<file path="src/rtl/write_queue_pkg.sv">
// write_queue_pkg: shared widths, the write-port record and its packer, and
// the misprediction kill test used by the write queue.
// These constants reproduce the shared include definitions (LEN_PREG_ADDR,
// LEN_WORD, LEN_CONTEXT, LEN_WRITE_D_R, CONTEXT_ZERO) so this slice builds standalone.
package write_queue_pkg;

    localparam int LEN_PREG_ADDR = 6;
    localparam int LEN_WORD      = 32;
    localparam int LEN_CONTEXT   = 4;
    localparam int LEN_WRITE_D_R = 1 + LEN_PREG_ADDR + LEN_WORD;

    localparam logic [LEN_CONTEXT-1:0] CONTEXT_ZERO = {LEN_CONTEXT{1'b0}};

    // Record handed to reg_manage: {w_order, w_pa_rd, w_d_rd}.
    typedef struct packed {
        logic                     w_order;
        logic [LEN_PREG_ADDR-1:0] w_pa_rd;
        logic [LEN_WORD-1:0]      w_d_rd;
    } write_d_r_t;

    function automatic logic [LEN_WRITE_D_R-1:0] pack_struct_write_d_r(
        input logic                     w_order,
        input logic [LEN_PREG_ADDR-1:0] w_pa_rd,
        input logic [LEN_WORD-1:0]      w_d_rd
    );
        write_d_r_t rec;
        rec.w_order = w_order;
        rec.w_pa_rd = w_pa_rd;
        rec.w_d_rd  = w_d_rd;
        return rec;
    endfunction

    // An entry dies on a hazard when its context overlaps the kill mask;
    // the always-valid context CONTEXT_ZERO can never be killed.
    function automatic logic context_killed(
        input logic [LEN_CONTEXT-1:0] ctx,
        input logic                   hazard,
        input logic [LEN_CONTEXT-1:0] mask
    );
        return hazard && (ctx != CONTEXT_ZERO) && ((ctx & mask) != CONTEXT_ZERO);
    endfunction

endpackage

</file>
<file path="src/rtl/write_queue_arb.sv">
// write_queue_arb: ready generation from the queue count, mem-before-ALU
// slot ordering and tail increment for one cycle of requests.
module write_queue_arb #(
    parameter int DEPTH = 4,
    parameter int CNT_W = 3
) (
    input  logic [CNT_W-1:0] count,
    input  logic             mem_valid,
    input  logic             alu_valid,
    input  logic             mem_store,
    input  logic             alu_store,
    output logic             mem_ready,
    output logic             alu_ready,
    output logic             mem_wr,
    output logic             alu_wr,
    output logic             alu_off,
    output logic [1:0]       tail_inc
);

    // Readiness and slot allocation; the ALU takes the slot after mem when both write.
    always_comb begin
        mem_ready = (count <= CNT_W'(DEPTH - 1));
        alu_ready = (count <= CNT_W'(DEPTH - 2)) ||
                    ((count == CNT_W'(DEPTH - 1)) && !mem_valid);
        mem_wr    = mem_valid && mem_ready && mem_store;
        alu_wr    = alu_valid && alu_ready && alu_store;
        alu_off   = mem_wr;
        tail_inc  = {1'b0, mem_wr} + {1'b0, alu_wr};
    end

endmodule

</file>
<file path="src/rtl/write_queue.sv">
// write_queue: merges ALU and load results into the single register write
// port, with misprediction kill of queued entries.
// Optional feature macro: WRITE_QUEUE_BYPASS_EN forwards a live request
// straight to the write port when the queue is empty.
module write_queue
    import write_queue_pkg::*;
#(
    parameter int DEPTH = 4
) (
    input  logic                     clk,
    input  logic                     rstn,
    input  logic                     alu_valid,
    input  logic [LEN_PREG_ADDR-1:0] alu_pa_rd,
    input  logic [LEN_WORD-1:0]      alu_d,
    input  logic [LEN_CONTEXT-1:0]   alu_context,
    output logic                     alu_ready,
    input  logic                     mem_valid,
    input  logic [LEN_PREG_ADDR-1:0] mem_pa_rd,
    input  logic [LEN_WORD-1:0]      mem_d,
    input  logic [LEN_CONTEXT-1:0]   mem_context,
    output logic                     mem_ready,
    input  logic                     branch_hazard,
    input  logic [LEN_CONTEXT-1:0]   hazard_context_info,
    output logic [LEN_WRITE_D_R-1:0] w_write_d_r
);

    localparam int PTR_W = $clog2(DEPTH);
    localparam int CNT_W = PTR_W + 1;
    localparam logic [LEN_PREG_ADDR-1:0] PREG_ZERO = {LEN_PREG_ADDR{1'b0}};

    logic [LEN_PREG_ADDR-1:0] pa_r   [DEPTH];
    logic [LEN_WORD-1:0]      data_r [DEPTH];
    logic [LEN_CONTEXT-1:0]   ctx_r  [DEPTH];
    logic [DEPTH-1:0]         live_r;
    logic [PTR_W-1:0]         head_r;
    logic [PTR_W-1:0]         tail_r;
    logic [CNT_W-1:0]         count_r;

    logic             pop_s;
    logic             mem_kill_s;
    logic             alu_kill_s;
    logic             mem_fwd_s;
    logic             alu_fwd_s;
    logic             mem_store_s;
    logic             alu_store_s;
    logic             mem_wr_s;
    logic             alu_wr_s;
    logic             alu_off_s;
    logic [1:0]       tail_inc_s;
    logic [PTR_W-1:0] alu_idx_s;

    assign pop_s      = (count_r != {CNT_W{1'b0}});
    assign mem_kill_s = context_killed(mem_context, branch_hazard, hazard_context_info);
    assign alu_kill_s = context_killed(alu_context, branch_hazard, hazard_context_info);
    assign alu_idx_s  = tail_r + PTR_W'(alu_off_s);

`ifdef WRITE_QUEUE_BYPASS_EN
    // Empty queue: a live request goes straight out; mem wins, ALU only when mem is idle.
    always_comb begin
        mem_fwd_s = !pop_s && mem_valid && (mem_pa_rd != PREG_ZERO) && !mem_kill_s;
        alu_fwd_s = !pop_s && alu_valid && (alu_pa_rd != PREG_ZERO) && !alu_kill_s &&
                    !mem_valid;
    end
`else
    // No forwarding path: every request goes through the queue.
    always_comb begin
        mem_fwd_s = 1'b0;
        alu_fwd_s = 1'b0;
    end
`endif

    // A request takes a slot unless it targets p0 (dropped) or was forwarded.
    always_comb begin
        mem_store_s = (mem_pa_rd != PREG_ZERO) && !mem_fwd_s;
        alu_store_s = (alu_pa_rd != PREG_ZERO) && !alu_fwd_s;
    end

    write_queue_arb #(
        .DEPTH (DEPTH),
        .CNT_W (CNT_W)
    ) u_arb (
        .count     (count_r),
        .mem_valid (mem_valid),
        .alu_valid (alu_valid),
        .mem_store (mem_store_s),
        .alu_store (alu_store_s),
        .mem_ready (mem_ready),
        .alu_ready (alu_ready),
        .mem_wr    (mem_wr_s),
        .alu_wr    (alu_wr_s),
        .alu_off   (alu_off_s),
        .tail_inc  (tail_inc_s)
    );

    // Write port: head entry when non-empty (masked by a same-cycle kill), else forward, else idle.
    always_comb begin
        if (!rstn) begin
            w_write_d_r = {LEN_WRITE_D_R{1'b0}};
        end else if (pop_s) begin
            w_write_d_r = pack_struct_write_d_r(
                live_r[head_r] &&
                !context_killed(ctx_r[head_r], branch_hazard, hazard_context_info),
                pa_r[head_r], data_r[head_r]);
        end else if (mem_fwd_s) begin
            w_write_d_r = pack_struct_write_d_r(1'b1, mem_pa_rd, mem_d);
        end else if (alu_fwd_s) begin
            w_write_d_r = pack_struct_write_d_r(1'b1, alu_pa_rd, alu_d);
        end else begin
            w_write_d_r = {LEN_WRITE_D_R{1'b0}};
        end
    end

    // Queue state: kill matching entries, enqueue mem then ALU, pop head, move pointers.
    always_ff @(posedge clk or negedge rstn) begin
        if (!rstn) begin
            for (int i = 0; i < DEPTH; i++) begin
                pa_r[i]   <= PREG_ZERO;
                data_r[i] <= {LEN_WORD{1'b0}};
                ctx_r[i]  <= CONTEXT_ZERO;
            end
            live_r  <= {DEPTH{1'b0}};
            head_r  <= {PTR_W{1'b0}};
            tail_r  <= {PTR_W{1'b0}};
            count_r <= {CNT_W{1'b0}};
        end else begin
            for (int i = 0; i < DEPTH; i++) begin
                if (context_killed(ctx_r[i], branch_hazard, hazard_context_info)) begin
                    live_r[i] <= 1'b0;
                end
            end
            if (mem_wr_s) begin
                pa_r[tail_r]   <= mem_pa_rd;
                data_r[tail_r] <= mem_d;
                ctx_r[tail_r]  <= mem_context;
                live_r[tail_r] <= !mem_kill_s;
            end
            if (alu_wr_s) begin
                pa_r[alu_idx_s]   <= alu_pa_rd;
                data_r[alu_idx_s] <= alu_d;
                ctx_r[alu_idx_s]  <= alu_context;
                live_r[alu_idx_s] <= !alu_kill_s;
            end
            tail_r  <= tail_r + PTR_W'(tail_inc_s);
            head_r  <= head_r + PTR_W'(pop_s);
            count_r <= count_r - CNT_W'(pop_s) + CNT_W'(tail_inc_s);
        end
    end

endmodule

</file>
<file path="config.mk">
export PLATFORM = ihp-sg13g2
export DESIGN_NAME = write_queue
export DESIGN_NICKNAME = d
export VERILOG_FILES = /design/src/rtl/write_queue_pkg.sv /design/src/rtl/write_queue_arb.sv /design/src/rtl/write_queue.sv
export SDC_FILE = /design/constraint.sdc
export NUM_CORES = 1
export LEC_CHECK = 0
export BUFFER_PORTS_ARGS = -buffer_cell sg13g2_buf_2
export CAP_MARGIN = 20
export CORE_MARGIN = 20
export CORE_UTILIZATION = 53
export CTS_CLUSTER_SIZE = 7
export DETAILED_ROUTE_END_ITERATION = 16
export PLACE_DENSITY = 0.78
export SETUP_SLACK_MARGIN = 0.15
export SLEW_MARGIN = 25
export SYNTH_ARGS = -nofsm -noshare
export SYNTH_HDL_FRONTEND = slang
export SYNTH_SLANG_ARGS = --single-unit
</file>
<file path="constraint.sdc">
create_clock -name clk -period 1.35 [get_ports clk]
set_clock_uncertainty 0.2 [all_clocks]
set_input_delay 0 -clock clk [delete_from_list [all_inputs] [get_ports clk]]
set_output_delay 0 -clock clk [all_outputs]
set_load 0.05 [all_outputs]
</file>
==> results.sh, run 1 <==
export IMPL_start_util=0.542
export IMPL_p_sw_frac=0.327
export IMPL_pwr_density_cell_mw_per_mm2=1220
export IMPL_finalHoldViolations=0
export IMPL_antenna_left=0
export IMPL_num_rows=49
export IMPL_fin_crit_sh=1.39
export IMPL_arrival_ns=1.94
export IMPL_sequentialPowerShare=0.341
export IMPL_drt_total_wl_mm=74.1
export IMPL_vias=13400
export IMPL_ioPinCount=134
export IMPL_cap_violations=0
export IMPL_place_congestion=0.541
export IMPL_violations="max-fanout violations, negative setup slack"
export IMPL_max_freq_mhz=534
export IMPL_setup_viol=216
export IMPL_switchingPower_mw=11.6
export IMPL_clkPwrFrac=0.156
export IMPL_drv_fanout=1
export IMPL_fillers=970
export IMPL_clockBufferDepth=3
export IMPL_report_final_slew_viol_count=0
export IMPL_status="finished, violations left"
export IMPL_yosysMostFrequentCell="dfrbpq_1"
export IMPL_antennaDiodeCount=0
export IMPL_dp_hpwl_mm=38.0
export IMPL_drive_above_1_share=0.274
export IMPL_leakagePower_nw=775
export IMPL_endpoint_kind="flip-flop"
export IMPL_area_delta_synth_final_pct=52.7
export IMPL_htree_levels=5
export IMPL_grt_start_max_net_pins=17
export IMPL_track_usage=0.156
export IMPL_cp_max_fo=4
export IMPL_stdcell_count=1677
export IMPL_place_inst=1418
export IMPL_io_buffers=133
export IMPL_yosysSeqAreaShare=0.462
export IMPL_die_h_um=229
export IMPL_synth_area_leaders="dfrbpq_1, mux4_1, a22oi_1, o21ai_1, nand3_1"
export IMPL_synth_nets=1228
export IMPL_ys_warn_count=1
export IMPL_clk_latency_ns=0.39
export IMPL_tightest_slew_ns=0.328
export IMPL_hold_depth=4
export IMPL_netlist_top_cells_count="dfrbpq_1, o21ai_1, a22oi_1, inv_1, nand3_1"
export IMPL_dr_pass1_iters=5
export IMPL_synth_top_area_share=0.462
export IMPL_root_buffer="buf_8"
export IMPL_synth_area_leader_cell="dfrbpq_1"
export IMPL_setup_ws_ns=-0.522
export IMPL_ys_seq_elements=179
export IMPL_antenna_found_initial=0
export IMPL_grt_setup_unrepaired="true"
export IMPL_vdd_ir_drop_max_mv=20.6
export IMPL_die_w_um=229
export IMPL_synth_cell_types=31
export IMPL_drc_errors=0
export IMPL_syn_avg_cell_area_um2=16.7
export IMPL_power_mw=35.4
export IMPL_syn_area_mm2=0.0190
export IMPL_syn_inst=1135
export IMPL_nWellTaps=0
export IMPL_worstHoldPathType="in -> reg"
export IMPL_hold_slack_ns=0.0250
export IMPL_cts_tree="done"
export IMPL_cts_sinks=179
export IMPL_grt_pass1_vias=11900
export IMPL_wl_per_cell_um=44.2
export IMPL_start_kind="flip-flop"
export IMPL_reg2reg_depth=16
export IMPL_crit_type="reg -> reg"
export IMPL_die_area_mm2=0.0526
export IMPL_clk_pin_slew_ns=0.04
export IMPL_final_util=0.828
export IMPL_slew_headroom=0.869
export IMPL_core_area_mm2=0.0350
export IMPL_cts_made_buffers=49
export IMPL_pwr_share_comb=0.503
export IMPL_p_int_mw=23.8
export IMPL_overflow=0
export IMPL_via_per_inst=8.00
export IMPL_period_needed_ns=1.87
export IMPL_worstPathRequired_ns=1.42
export IMPL_nets=1759
export IMPL_tns_ns=-66.25
export IMPL_grt_pass1_wl_mm=93.2
export IMPL_drtIter0Drc=1807
export IMPL_synth_ff_type="dfrbpq_1"
[power groups by stage]
stage / registers, mW / logic (mW) / clock network, mW
finish: 12.1 / 17.8 / 5.51
global route: 12.2 / 18.3 / 5.68
CTS: 11.8 / 14.7 / 5.30
detailed placement: 11.8 / 12.3 / 0
global placement: 11.7 / 12.0 / 0
floorplan: 11.4 / 8.52 / 0
[cell usage in the layout, fill, tap and decap left out, types with 3 or more instances in the layout]
| cell type | count |
|---|---|
| a22oi_1 | 130 |
| nand2b_1 | 3 |
| mux4_1 | 43 |
| nand3_1 | 102 |
| and2_1 | 46 |
| mux2_1 | 35 |
| nor2b_2 | 37 |
| buf_8 | 163 |
| nand2_2 | 3 |
| buf_2 | 156 |
| dfrbpq_2 | 4 |
| buf_4 | 19 |
| and2_2 | 6 |
| xnor2_1 | 6 |
| a21oi_1 | 22 |
| dfrbpq_1 | 175 |
| a21o_1 | 5 |
| nor2b_1 | 3 |
| inv_1 | 118 |
| buf_1 | 141 |
| buf_16 | 58 |
| dlygate4sd3_1 | 105 |
| nand4_1 | 28 |
| nand2_1 | 90 |
| nor2_1 | 7 |
| o21ai_1 | 147 |
[timing repair]
| item | in CTS | in global routing |
|---|---|---|
| hold buffers | 106 | 0 |
| endpoints found under the hold margin | 204 | 0 |
| endpoints found under the setup margin | 217 | 242 |
| pin swaps | 74 | 58 |
| setup buffers | 58 | 33 |
| resized for setup | 196 | 103 |
[cell type report]
class / count / area [um^2] / area share
sequential: 179 / 8780 / 0.303
multi-input combinational: 736 / 8660 / 0.299
inverter: 106 / 579 / 0.0200
timing repair buffer: 594 / 9410 / 0.325
clock inverter: 13 / 70.8 / 0.00244
clock buffer: 49 / 1500 / 0.0519
[per-layer routing]
| layer | track usage | wire [um] | up-vias |
|---|---|---|---|
| Metal5 | 0 | 419 | - |
| Metal2 | 0.386 | 31000 | 6256 |
| Metal1 | - | - | 5324 |
| Metal3 | 0.225 | 28700 | 1746 |
| Metal4 | 0.0364 | 14000 | 96 |
[cells by family after synthesis]
logic type             count (synthesis)  share of synthesized area
buffers and inverters                220                     0.0925
flip-flops                           179                      0.462
AND/OR/NAND/NOR                      340                      0.157
multiplexers                          79                      0.121
AO/OA/AOI/OAI                        310                      0.162
XOR/XNOR                               7                    0.00535
[worst paths after layout]
path,endpoint,from,slack [ns]
min,data_r[124],mem_d[28],0.02
min in group asynchronous,data_r[106],rstn,0.15
min reg2reg,data_r[91],data_r[91],0.09
max reg2reg,pa_r[2],count_r[2],-0.52
max,pa_r[2],count_r[2],-0.52
max in group asynchronous,data_r[32],rstn,0.23
[sequential cells by signal (all words and copies together) (netlist names)]
name	flops
head_r	2
pa_r	24
count_r	3
live_r	4
data_r	128
ctx_r	16
tail_r	2
[stage by stage]
step	setup slack [ns]	cell area [um^2]
after floorplan	-0.0997	19400
after global placement	-0.239	22300
after detailed placement	-0.294	22300
after CTS	-0.236	27700
after global routing	-0.513	29000
final	-0.522	29000
[critical path, cell delays in order (launching register included)]
cell	delay, ns
dfrbpq_2	0.20
nand2b_2	0.10
buf_1	0.07
buf_1	0.09
buf_1	0.10
buf_1	0.08
buf_1	0.07
buf_1	0.06
buf_1	0.06
buf_1	0.08
buf_1	0.09
buf_1	0.10
buf_2	0.10
or2_1	0.08
o21ai_1	0.07
a22oi_1	0.12
nand2_1	0.08
(Power assumes the default switching activity.)
==> run 2, diff against run 1 <==
CORE_UTILIZATION = 50   (was 53)
PLACE_DENSITY = 0.74   (was 0.78)
RECOVER_POWER = 50   (was default)
==> run 2 against run 1 <==
The flow still finishes with violations (max-fanout violations, negative setup slack). Non-clock buffer count down 39. Highest routed layer unchanged. Critical endpoint unchanged. Flip-flop and latch count unchanged. Sequential power about the same. Largest power group unchanged.
==> results.sh, run 2 (synthesis results as in run 1) <==
export IMPL_antenna_found_initial=0
export IMPL_clk_latency_ns=0.38
export IMPL_regMostFlops="data_r"
export IMPL_nets=1720
export IMPL_endpoint_kind="flip-flop"
export IMPL_slew_headroom=0.864
export IMPL_status="finished, violations left"
export IMPL_die_area_mm2=0.0552
export IMPL_die_w_um=235
export IMPL_start_util=0.517
export IMPL_tightest_slew_ns=0.340
export IMPL_power_mw=32.2
export IMPL_dp_hpwl_mm=37.7
export IMPL_timing_critical_path_mode_cell="buf_1"
export IMPL_antenna_left=0
export IMPL_drive_above_1_share=0.267
export IMPL_setup_viol=216
export IMPL_num_rows=50
export IMPL_grt_pass1_wl_mm=79.6
export IMPL_cts_made_buffers=49
export IMPL_place_congestion=0.557
export IMPL_drt_total_wl_mm=56.2
export IMPL_clockBufferDepth=3
export IMPL_worstPathRequired_ns=1.41
export IMPL_violations="max-fanout violations, negative setup slack"
export IMPL_grt_pass1_vias=10900
export IMPL_dr_pass1_iters=5
export IMPL_via_per_inst=6.92
export IMPL_overflow=0
export IMPL_antennaDiodeCount=0
export IMPL_max_freq_mhz=581
export IMPL_vias=11300
export IMPL_htree_levels=5
export IMPL_layout_commonest_cell="dfrbpq_1"
export IMPL_crit_chain="nand2b_1 > buf_1 > buf_1 > buf_1 > buf_2 > buf_1 > buf_1 > buf_1 > buf_1 > buf_1 > buf_1 > buf_1 > or2_1 > o21ai_1 > a22oi_1 > nand2_1"
export IMPL_worstHoldPathType="in -> reg"
export IMPL_vdd_ir_drop_max_mv=26.6
export IMPL_cp_max_fo=4
export IMPL_cts_sinks=179
export IMPL_clk_pin_slew_ns=0.03
export IMPL_area_delta_synth_final_pct=45.2
export IMPL_period_needed_ns=1.72
export IMPL_wl_per_cell_um=34.3
export IMPL_report_final_slew_viol_count=0
export IMPL_ioPinCount=134
export IMPL_leakagePower_nw=891
export IMPL_cap_violations=0
export IMPL_reg_largest_list="data_r x128, pa_r x24, ctx_r x16"
export IMPL_track_usage=0.125
export IMPL_cts_tree="done"
export IMPL_hold_slack_ns=0.0210
export IMPL_final_util=0.750
export IMPL_final_cell_mix="dfrbpq_1, buf_2, o21ai_1"
export IMPL_crit_family="buffers and inverters"
export IMPL_die_h_um=235
export IMPL_drtIter0Drc=998
export IMPL_grt_setup_unrepaired="true"
export IMPL_root_buffer="buf_8"
export IMPL_start_kind="flip-flop"
export IMPL_pwr_density_cell_mw_per_mm2=1170
export IMPL_io_buffers=133
export IMPL_arrival_ns=1.78
export IMPL_nWellTaps=0
export IMPL_largest_reg_flops=128
export IMPL_max_stage_delay_ns=0.20
export IMPL_setup_ws_ns=-0.370
export IMPL_grt_start_max_net_pins=17
export IMPL_drv_fanout=1
export IMPL_core_area_mm2=0.0367
export IMPL_slowest_stage="dfrbpq_2"
export IMPL_fin_crit_sh=1.27
export IMPL_drc_errors=0
export IMPL_crit_type="reg -> reg"
export IMPL_finalHoldViolations=0
export IMPL_crit_buf_inv=11
==> run 2: layout make-up <==
type	count	area [um^2]
clock buffers	49	1500
inverters	106	579
flip-flops and latches	179	8770
fillers	1384	9170
multi-input cells	736	8650
clock inverters	13	70.8
repair buffers	555	8000
==> run 2: power breakdown <==
group / total [mW] / switching, mW / internal (mW)
clock network: 5.33 / 1.78 / 3.55
registers: 11.8 / 1.09 / 10.7
logic: 15.1 / 6.86 / 8.19
==> run 2: metrics by stage <==
step	cell area [um^2]	setup slack (ns)	setup TNS [ns]	std cells
2_1_floorplan	19400	-0.0997	-11.19	1135
3_3_place_gp	22300	-0.311	-30.11	1422
3_5_place_dp	22300	-0.381	-36.00	1422
4_1_cts	26700	-0.254	-39.34	1620
5_1_grt	27600	-0.402	-56.41	1638
6_report	27600	-0.370	-48.21	1638
==> run 2: timing repair <==
item,in CTS,in global routing
hold buffers,94,4
cloned,0,0
pin swaps,20,44
endpoints found under the hold margin,210,14
setup buffers,42,18
gates resized for setup,123,85
endpoints found under the setup margin,217,217
==> run 2: path summary, 6_finish.rpt <==
kind,startpoint,end,slack [ns],cells after the start
min in group asynchronous,rstn,pa_r[0],0.39,3
max in group asynchronous,rstn,data_r[14],0.21,4
worst min register to register,data_r[91],data_r[91],0.10,2
worst max-delay path,count_r[2],pa_r[2],-0.37,16
worst max register to register,count_r[2],pa_r[2],-0.37,16
worst min-delay path,mem_d[12],data_r[108],0.02,4
==> run 2: tightest hold or removal path, cell delays in order <==
cell and delay [ns]:
dlygate4sd3_1 0.34, buf_2 0.08, a22oi_1 0.07, o21ai_1 0.04
==> run 2: metal layers <==
| layer | global-route usage | vias up | routed length, um |
|---|---|---|---|
| Metal1 | - | 5241 | - |
| Metal2 | 0.315 | 5248 | 26900 |
| Metal3 | 0.193 | 817 | 23700 |
| Metal4 | 0.00596 | 30 | 5440 |
| Metal5 | 0 | - | 210 |
